<file path="src/rtl/pim_instr_encoder_if.sv">
// Command and instruction-word handshake bundle for pim_instr_encoder.
// master drives commands and consumes words; slave is the encoder.
interface pim_instr_encoder_if;
  logic        cmd_valid;
  logic        cmd_ready;
  logic [5:0]  cmd_opcode;
  logic [4:0]  cmd_rd;
  logic [4:0]  cmd_ra;
  logic [4:0]  cmd_rb;
  logic [31:0] cmd_imm;
  logic        out_valid;
  logic        out_ready;
  logic [31:0] out_word;
  logic        out_is_prefix;
  logic        out_is_pim;

  modport master (
    output cmd_valid, cmd_opcode, cmd_rd, cmd_ra,
    output cmd_rb, cmd_imm, out_ready,
    input  cmd_ready, out_valid, out_word,
    input  out_is_prefix, out_is_pim
  );

  modport slave (
    input  cmd_valid, cmd_opcode, cmd_rd, cmd_ra,
    input  cmd_rb, cmd_imm, out_ready,
    output cmd_ready, out_valid, out_word,
    output out_is_prefix, out_is_pim
  );
endinterface

</file>
<file path="src/rtl/pim_instr_encoder.sv">
// Encodes scheduler commands into MicroBlaze-format words,
// inserting an IMM prefix when a 16-bit immediate cannot hold the value.
module pim_instr_encoder #(
  parameter int CNT_W         = 16,
  parameter bit EN_IMM_PREFIX = 1'b1
) (
  input  logic             clk,
  input  logic             rst_n,
  pim_instr_encoder_if.slave bus,
  output logic             cmd_err,
  output logic [CNT_W-1:0] pim_cnt,
  output logic [CNT_W-1:0] mem_cnt
);

  localparam logic [1:0] IDLE   = 2'd0;
  localparam logic [1:0] PREFIX = 2'd1;
  localparam logic [1:0] MAIN   = 2'd2;

  localparam logic [CNT_W-1:0] ONE = {{(CNT_W-1){1'b0}}, 1'b1};

  logic [1:0]  state;
  logic [31:0] word_q;
  logic [31:0] main_q;
  logic        pfx_q;
  logic        pim_q;
  logic        main_pim_q;

  logic        is_memr;
  logic        is_memi;
  logic        is_pim;
  logic        legal;
  logic        need_pfx;
  logic        open;
  logic        accept;
  logic        fire;
  logic [15:0] low;
  logic [31:0] main_w;
  logic [31:0] pfx_w;

  always_comb begin
    is_memr = 1'b0;
    is_memi = 1'b0;
    is_pim  = 1'b0;
    case (bus.cmd_opcode)
      6'b110000, 6'b110001, 6'b110010,
      6'b110100, 6'b110101, 6'b110110: is_memr = 1'b1;
      6'b111000, 6'b111001,
      6'b111100, 6'b111101:            is_memi = 1'b1;
      6'b010100, 6'b010101, 6'b010111,
      6'b110011, 6'b110111:            is_pim  = 1'b1;
      default: ;
    endcase
  end

  always_comb begin
    low = '0;
    unique case (1'b1)
      is_memi: low = bus.cmd_imm[15:0];
      is_pim:  low = {bus.cmd_rb, bus.cmd_imm[10:0]};
      default: low = {bus.cmd_rb, 11'b0};
    endcase
  end

  assign legal  = is_memr | is_memi | is_pim;
  assign main_w = {bus.cmd_opcode, bus.cmd_rd, bus.cmd_ra, low};
  assign pfx_w  = {6'b101100, 10'b0, bus.cmd_imm[31:16]};

  // Sign-extension of imm[15] already covers the upper half: no prefix.
  assign need_pfx = EN_IMM_PREFIX && is_memi &&
                    (bus.cmd_imm[31:16] != {16{bus.cmd_imm[15]}});

  assign open   = (state == IDLE) |
                  ((state == MAIN) & bus.out_ready);
  assign accept = bus.cmd_valid & open;
  assign fire   = bus.out_valid & bus.out_ready;

  assign bus.cmd_ready     = open;
  assign bus.out_valid     = (state != IDLE);
  assign bus.out_word      = word_q;
  assign bus.out_is_prefix = pfx_q;
  assign bus.out_is_pim    = pim_q;

  always_ff @(posedge clk or negedge rst_n) begin
    if (!rst_n) begin
      state      <= IDLE;
      word_q     <= '0;
      main_q     <= '0;
      pfx_q      <= 1'b0;
      pim_q      <= 1'b0;
      main_pim_q <= 1'b0;
      cmd_err    <= 1'b0;
      pim_cnt    <= '0;
      mem_cnt    <= '0;
    end else begin
      cmd_err <= accept & ~legal;
      if (fire && state == MAIN) begin
        if (pim_q) pim_cnt <= pim_cnt + ONE;
        else       mem_cnt <= mem_cnt + ONE;
      end
      case (state)
        PREFIX: begin
          if (bus.out_ready) begin
            state  <= MAIN;
            word_q <= main_q;
            pfx_q  <= 1'b0;
            pim_q  <= main_pim_q;
          end
        end
        IDLE, MAIN: begin
          if (open) begin
            if (accept && legal) begin
              state      <= need_pfx ? PREFIX : MAIN;
              word_q     <= need_pfx ? pfx_w : main_w;
              pfx_q      <= need_pfx;
              pim_q      <= is_pim;
              main_q     <= main_w;
              main_pim_q <= is_pim;
            end else begin
              state <= IDLE;
            end
          end
        end
        default: state <= IDLE;
      endcase
    end
  end

endmodule
</file>
<file path="src/flat_wrapper.sv">
// flat-port wrapper written by rule: the top's interface ports become plain ports
module pim_instr_encoder_flat 
#(
  parameter int CNT_W         = 16,
  parameter bit EN_IMM_PREFIX = 1'b1
)
  (clk, rst_n, cmd_err, pim_cnt, mem_cnt, bus_cmd_valid, bus_cmd_opcode, bus_cmd_rd, bus_cmd_ra, bus_cmd_rb, bus_cmd_imm, bus_out_ready, bus_cmd_ready, bus_out_valid, bus_out_word, bus_out_is_prefix, bus_out_is_pim);
  pim_instr_encoder_if bus_i ();
  input  logic clk;
  input  logic rst_n;
  output logic cmd_err;
  output logic [CNT_W-1:0] pim_cnt;
  output logic [CNT_W-1:0] mem_cnt;
  input wire logic [$bits(bus_i.cmd_valid)-1:0] bus_cmd_valid;
  input wire logic [$bits(bus_i.cmd_opcode)-1:0] bus_cmd_opcode;
  input wire logic [$bits(bus_i.cmd_rd)-1:0] bus_cmd_rd;
  input wire logic [$bits(bus_i.cmd_ra)-1:0] bus_cmd_ra;
  input wire logic [$bits(bus_i.cmd_rb)-1:0] bus_cmd_rb;
  input wire logic [$bits(bus_i.cmd_imm)-1:0] bus_cmd_imm;
  input wire logic [$bits(bus_i.out_ready)-1:0] bus_out_ready;
  output wire logic [$bits(bus_i.cmd_ready)-1:0] bus_cmd_ready;
  output wire logic [$bits(bus_i.out_valid)-1:0] bus_out_valid;
  output wire logic [$bits(bus_i.out_word)-1:0] bus_out_word;
  output wire logic [$bits(bus_i.out_is_prefix)-1:0] bus_out_is_prefix;
  output wire logic [$bits(bus_i.out_is_pim)-1:0] bus_out_is_pim;
  assign bus_i.cmd_valid = bus_cmd_valid;
  assign bus_i.cmd_opcode = bus_cmd_opcode;
  assign bus_i.cmd_rd = bus_cmd_rd;
  assign bus_i.cmd_ra = bus_cmd_ra;
  assign bus_i.cmd_rb = bus_cmd_rb;
  assign bus_i.cmd_imm = bus_cmd_imm;
  assign bus_i.out_ready = bus_out_ready;
  assign bus_cmd_ready = bus_i.cmd_ready;
  assign bus_out_valid = bus_i.out_valid;
  assign bus_out_word = bus_i.out_word;
  assign bus_out_is_prefix = bus_i.out_is_prefix;
  assign bus_out_is_pim = bus_i.out_is_pim;
  pim_instr_encoder #(.CNT_W(CNT_W), .EN_IMM_PREFIX(EN_IMM_PREFIX)) u_core (.clk(clk), .rst_n(rst_n), .bus(bus_i), .cmd_err(cmd_err), .pim_cnt(pim_cnt), .mem_cnt(mem_cnt));
endmodule
</file>
<file path="config.mk">
export PLATFORM = asap7
export DESIGN_NAME = pim_instr_encoder_flat
export DESIGN_NICKNAME = d
export VERILOG_FILES = /design/src/rtl/pim_instr_encoder_if.sv /design/src/rtl/pim_instr_encoder.sv /design/src/flat_wrapper.sv
export SDC_FILE = /design/constraint.sdc
export NUM_CORES = 1
export LEC_CHECK = 0
export BUFFER_PORTS_ARGS = -buffer_cell BUFx2_ASAP7_75t_R
export CAP_MARGIN = 40
export CORE_MARGIN = 1.2
export CORE_UTILIZATION = 30
export CORNER = BC
export CTS_CLUSTER_SIZE = 14
export DETAILED_ROUTE_END_ITERATION = 12
export PLACE_DENSITY = 0.57
export SKIP_LAST_GASP = 1
export SLEW_MARGIN = 20
export SYNTH_ARGS = -nofsm -noshare
export SYNTH_HDL_FRONTEND = slang
export SYNTH_SLANG_ARGS = --single-unit
export TNS_END_PERCENT = 100
</file>
<file path="constraint.sdc">
# times in ps, capacitances in fF
create_clock -name clk -period 240 [get_ports clk]
set_input_delay 0 -clock clk [delete_from_list [all_inputs] [get_ports clk]]
set_output_delay 0 -clock clk [all_outputs]
set_load 2 [all_outputs]
</file>
==> impl_metrics.toml, run 1 <==
[timing]
grt_setup_unrepaired = "false"
hold_violations = 0
fmax_ghz = 4.354
setup_tns_ps = 0
layout_setup_ws_ps = 10.34
timing.slew.headroom_pct = 63.49
whs_ps = 0.2294
period_needed_ps = 229.7
worst_slew_pin_slew_ps = 116.8
finClkSkew_ps = 3.947
fin_crit_sh_pct = 95.69
setup_viol = 0
maxSlewViolCount = 0

[placement]
preCtsSetupSlack_ps = 20.15
place_congestion = 0.5283
dp.cells = 866
dpl-instance-area_um2 = 94.49
port-buffer-count = 125
place_hpwl_um = 1338

[clocking]
cts_buffers = 9
path_clk_slew_ps = 22
cts.sinks = 102
cts-root-buf = "BUFx4"
clkLatencyLatePin_ps = 51
cts_tree = "done"
max-clock-path-buffers = 2
h-tree-depth = 3

[synthesis]
yosys.cell_count.top_type = "DFFASRHQNx1"
syn_inst = 532
yosysWarnings = 1
synth.avg_cell_area_um2 = 0.1460
ys_types = 29
synth-seq-cells = 102
async_flop_share_pct = 100.0
synth-main-ff-cell = "DFFASRHQNx1"
synth_area_leader_cell = "DFFASRHQNx1"
yosys-top-cells-area = "DFFASRHQNx1 50%, AO21x1 5.0%, OA211x2 5.0%"
synth_common_cells = "102 x DFFASRHQNx1, 86 x INVx1, 44 x AO21x1"
yosysSeqAreaShare_pct = 49.77
syn_area_um2 = 77.68
synth.top_cell.area_share_pct = 49.77

[detailed_routing]
drcViolationCount = 0
first_pass_iters = 4
vias = 6360
drt_iter0_markers = 153
drt_wl_total_um = 1940
detail-route-antenna-nets = 0
wire_per_inst_um = 1.887
viasPerCell = 6.187

[critical_path]
slowest_stage = "DFFASRHQNx1"
rrSetupSlack_ps = 10
cp.required_ps = 277
cp.buffers_inverters = 2
rr_worst_depth = 7
slowest_delay_ps = 60
path_delay_family = "simple AND/OR/NAND/NOR gates"
crit-reg2reg-launch = "u_core.state[1]"
start_kind = "register"
crit_arrival_ps = 267
cp_max_fo = 24
crit_chain = "NOR2x1 -> NOR2x1 -> AND2x2 -> AND2x2 -> BUFx6f -> AO21x1 -> BUFx2"
end_kind = "register"
critical_path_class = "reg2reg"
r2r-end = "u_core.main_q[22]"

[global_routing]
grt_pass1_vias = 6026
grt_usage_pct = 6.944
grt_max_degree = 49
overflow = 0
grt_pass1_wl_um = 3065

[run_status]
status = "finished clean"

[power_and_ir_drop]
power.leakage_nw = 53.87
pwr-share-clk_pct = 18.5
p_per_area_nw_per_um2 = 17650
totalPowerFinal_mw = 1.885
ir_worst_vdd_uv = 7741
seqPwrFrac_pct = 45.7
switching_share_pct = 33.80
intPower_mw = 1.248
power_switching_uw = 636.9
combPwrFrac_pct = 35.8

[flow_run]
drv_cap = 0

[final_layout]
nets = 964
drive_gt1_share_pct = 45.16
nFillCells = 1345
syn2layout_area_growth_pct = 37.43
final_area_um2 = 106.8
n_antenna_cell = 0
final_util_pct = 41.79
layout.cells.non_filler = 1028

[die]
dieHeight_um = 18.49
dieArea_um2 = 341.9
core-area_um2 = 255.5
start_util_pct = 30.41
num_io_pins = 126
rows = 59
die-width_um = 18.49

[worst_hold_path]
hold_path_class = "in2async"
-- kinds of logic (layout without fill, tap and decap cells) --
family	Yosys count	count (layout)	share of synthesized area [%]
and+or+nand+nor	148	148	17.29
AOI/OAI and AO/OA	138	138	19.78
buffers and inverters	118	395	7.902
DFF	102	102	49.77
xor gates and xnor gates	25	25	5.199
other	1	102	0.05631
-- how the worst max path moves through the flow --
stage	endpoint	from	depth (start not counted)
floorplan	u_core.mem_cnt[15]	u_core.state[0]	7
global placement	u_core.pim_cnt[10]	u_core.state[1]	6
detailed placement	u_core.pim_cnt[14]	u_core.state[1]	5
CTS	u_core.main_q[2]	u_core.state[1]	8
global route	u_core.main_q[2]	u_core.state[1]	8
finish	u_core.main_q[22]	u_core.state[1]	7
-- registers in the layout, summed over array words and instances (netlist names) --
name,flops
u_core.mem_cnt,16
u_core.pim_cnt,16
u_core.bus.out_is_pim,1
u_core.state,2
u_core.bus.out_word,32
u_core.main_q,32
u_core.bus.out_is_prefix,1
u_core.main_pim_q,1
u_core.cmd_err,1
-- cells in the final DEF, fill, tap and decap left out --
cell type / synthesis / routed
AND4x1: 5 / 5
TIEHIx1: 1 / 102
NAND2x1: 24 / 24
AO21x1: 44 / 44
AND3x1: 25 / 25
AO221x1: 1 / 1
BUFx2: 29 / 274
BUFx12: 0 / 1
AO32x1: 3 / 3
AND2x2: 12 / 12
OAI21x1: 14 / 14
XNOR2x1: 2 / 2
BUFx3: 0 / 14
AO31x2: 1 / 1
OR5x1: 4 / 4
XNOR2x2: 23 / 23
AOI22x1: 4 / 4
NAND3x1: 2 / 2
OR4x1: 10 / 10
OA22x2: 15 / 15
DFFASRHQNx1: 102 / 102
BUFx6f: 1 / 6
INVx1: 86 / 86
INVx5: 0 / 1
OR2x2: 7 / 7
AO22x1: 1 / 1
OR3x1: 34 / 34
OA21x2: 11 / 11
INVx3: 0 / 2
BUFx4: 0 / 9
INVx2: 2 / 2
NOR2x1: 25 / 25
OA211x2: 33 / 33
AOI21x1: 11 / 11
-- power by group through the flow --
stage	clock network, mW	registers [mW]	logic (mW)
CTS	0.357	0.862	0.681
global route	0.373	0.872	0.714
floorplan	0	0.865	0.409
finish	0.348	0.862	0.675
detailed placement	0	0.880	0.607
global placement	0	0.879	0.605
-- layer usage --
metal | vias up | routed length [um] | global-route usage (%)
M2 | 3521 | 778 | 16.15
M4 | 78 | 166 | 2.172
M5 | 0 | 86 | 2.437
M3 | 336 | 909 | 13.37
M7 | - | 0 | 0
M6 | 0 | 0 | 0
M1 | 2425 | - | -
-- cell type report --
class                           count  area [um2]  share of cell area (%)
Clock buffer                       11       1.225                   1.147
Clock inverter                      3      0.2479                  0.2322
Inverter                           88       3.878                   3.633
Multi-Input combinational cell    311       32.83                   30.76
Sequential cell                   102       38.67                   36.22
Tap cell                          118       3.441                   3.223
Tie cell                          102       4.461                   4.179
Timing Repair Buffer              293       22.00                   20.61
-- what timing repair did --
item                                   4_1_cts  5_1_grt
endpoints found under the hold margin       99        0
resized for setup                            0        0
hold buffers                               148        0
setup buffers                                0        0
-- worst reg2reg max path, delay by kind of cell, from the launching register on --
kind	cells	stage delay (ps)
DFF	1	60
buffers and inverters	2	36
and+or+nand+nor	4	90
AOI/OAI and AO/OA	1	32
Note: power is estimated with default switching activity, not from simulation.
==> inputs of run 2 (changes only) <==
CTS_BUF_LIST = BUFx4_ASAP7_75t_R   (was default)
==> run 2 against run 1 <==
Non-clock buffer count rose by 1. Routed wire length fell by 0.10%. Sequential power hardly changed. Total power down 1.2%. Sequential cell count unchanged. Critical path depth unchanged. Via count down 0.83%. Die area unchanged. Sequential share of layout area is essentially flat. Clock-buffer cell count fell by 1. Critical path type unchanged.
==> impl_metrics.toml, run 2 (synthesis results as in run 1) <==
[final_layout]
final_common_cell = "BUFx2"
drive_gt1_share_pct = 45.23
nFillCells = 1347
layout.cells.non_filler = 1029
syn2layout_area_growth_pct = 37.33
n_antenna_cell = 0
final_util_pct = 41.76
layout_common_cells = "274 x BUFx2, 102 x DFFASRHQNx1, 102 x TIEHIx1"
nets = 965
final_area_um2 = 106.7

[clocking]
cts.sinks = 102
cts_buffers = 9
h-tree-depth = 3
clkLatencyLatePin_ps = 51
cts_resized = 0
holdBufCountCts = 149
cts_setup_buffers = 0
max-clock-path-buffers = 2
path_clk_slew_ps = 21
cts_tree = "done"
cts-root-buf = "BUFx4"

[timing]
period_needed_ps = 228.7
grt_setup_unrepaired = "false"
hold_violations = 0
fin_crit_sh_pct = 95.29
setup_viol = 0
setup_tns_ps = 0
fmax_ghz = 4.373
finClkSkew_ps = 3.964
maxSlewViolCount = 0
timing.slew.headroom_pct = 63.46
worst_slew_pin_slew_ps = 116.9

[placement]
place_congestion = 0.5283
dp.cells = 866
place_hpwl_um = 1338
port-buffer-count = 125
dpl-instance-area_um2 = 94.49

[detailed_routing]
wire_per_inst_um = 1.883
drt_wl_total_um = 1938
viasPerCell = 6.129
drt_iter0_markers = 154
vias = 6307
first_pass_iters = 4
detail-route-antenna-nets = 0
drcViolationCount = 0

[power_and_ir_drop]
p_per_area_nw_per_um2 = 17460
ir_worst_vdd_uv = 7751
power.leakage_nw = 53.75

[global_routing]
grt_usage_pct = 6.958
grt_use_m2_pct = 16.08
busiest_layer = "M2"
globalRoutem3Util_pct = 13.44
grt_pass1_vias = 6031
grt_use_m4_pct = 2.229
grt_max_degree = 49
grt_pass1_wl_um = 3070
overflow = 0

[die]
start_util_pct = 30.41
core-area_um2 = 255.5
num_io_pins = 126
rows = 59
dieArea_um2 = 341.9
die-width_um = 18.49
dieHeight_um = 18.49

[critical_path]
critical_path_class = "reg2reg"
start_kind = "register"
crit_chain = "NOR2x1 -> NOR2x1 -> AND2x2 -> AND2x2 -> BUFx6f -> AO21x1 -> BUFx2"
slowest_stage = "DFFASRHQNx1"
cp.required_ps = 277
crit_arrival_ps = 266
cp_max_fo = 24
rr_worst_depth = 7
end_kind = "register"
slowest_delay_ps = 60

[run_status]
status = "finished clean"

[flow_run]
drv_cap = 0

[worst_hold_path]
hold_path_class = "in2async"
[run 2: cell types whose count changed in the layout (fill, tap and decap cells not counted), sizes merged]
| cell | previous run | this run |
|---|---|---|
| INV | 91 | 92 |
[run 2: worst paths after layout]
kind / start / to / slack [ps]
min reg2reg: u_core.main_q[30] / u_core.main_q[30] / 38
max in group asynchronous: rst_n / u_core.bus.out_word[2] / 193
max reg2reg: u_core.state[1] / u_core.main_q[22] / 11
min: rst_n / u_core.main_q[5] / 2
min in group clk: bus_cmd_imm[30] / u_core.bus.out_word[14] / 4
max: u_core.state[1] / u_core.main_q[22] / 11
[run 2: layout make-up]
| type | instances | area, um2 | share of cell area (%) |
|---|---|---|---|
| Sequential cell | 102 | 38.67 | 36.24 |
| Timing Repair Buffer | 294 | 22.07 | 20.69 |
| Tie cell | 102 | 4.461 | 4.182 |
| Clock buffer | 10 | 1.021 | 0.9567 |
| Inverter | 88 | 3.878 | 3.635 |
| Multi-Input combinational cell | 311 | 32.83 | 30.78 |
| Clock inverter | 4 | 0.3062 | 0.2870 |
| Tap cell | 118 | 3.441 | 3.225 |
[run 2: per-layer routing]
| metal | vias up | routed length (um) |
|---|---|---|
| M1 | 2427 | - |
| M2 | 3460 | 765 |
| M3 | 344 | 910 |
| M4 | 76 | 178 |
| M5 | 0 | 84 |
| M6 | 0 | 0 |
| M7 | - | 0 |
[run 2: per-stage QoR]
| step | total power, mW | hold slack, ps | setup slack [ps] |
|---|---|---|---|
| 3_3_place_gp | 1.483 | 16.24 | 21.36 |
| 6_report | 1.862 | 2.349 | 11.31 |
| 5_1_grt | 1.937 | 1.535 | 3.537 |
| 3_5_place_dp | 1.486 | 16.21 | 20.15 |
| 4_1_cts | 1.879 | 0.4967 | 11.47 |
| 2_1_floorplan | 1.274 | -16.90 | 4.786 |
[run 2: critical path, delay by kind of cell (launching register included)]
family,cells,cell delay (ps)
compound gates,1,19
flops,1,60
simple gates,4,89
buf+inv,2,36
[run 2: where the power goes]
group / internal [mW] / switching, mW
logic: 0.372 / 0.304
clock network: 0.110 / 0.215
registers: 0.744 / 0.117
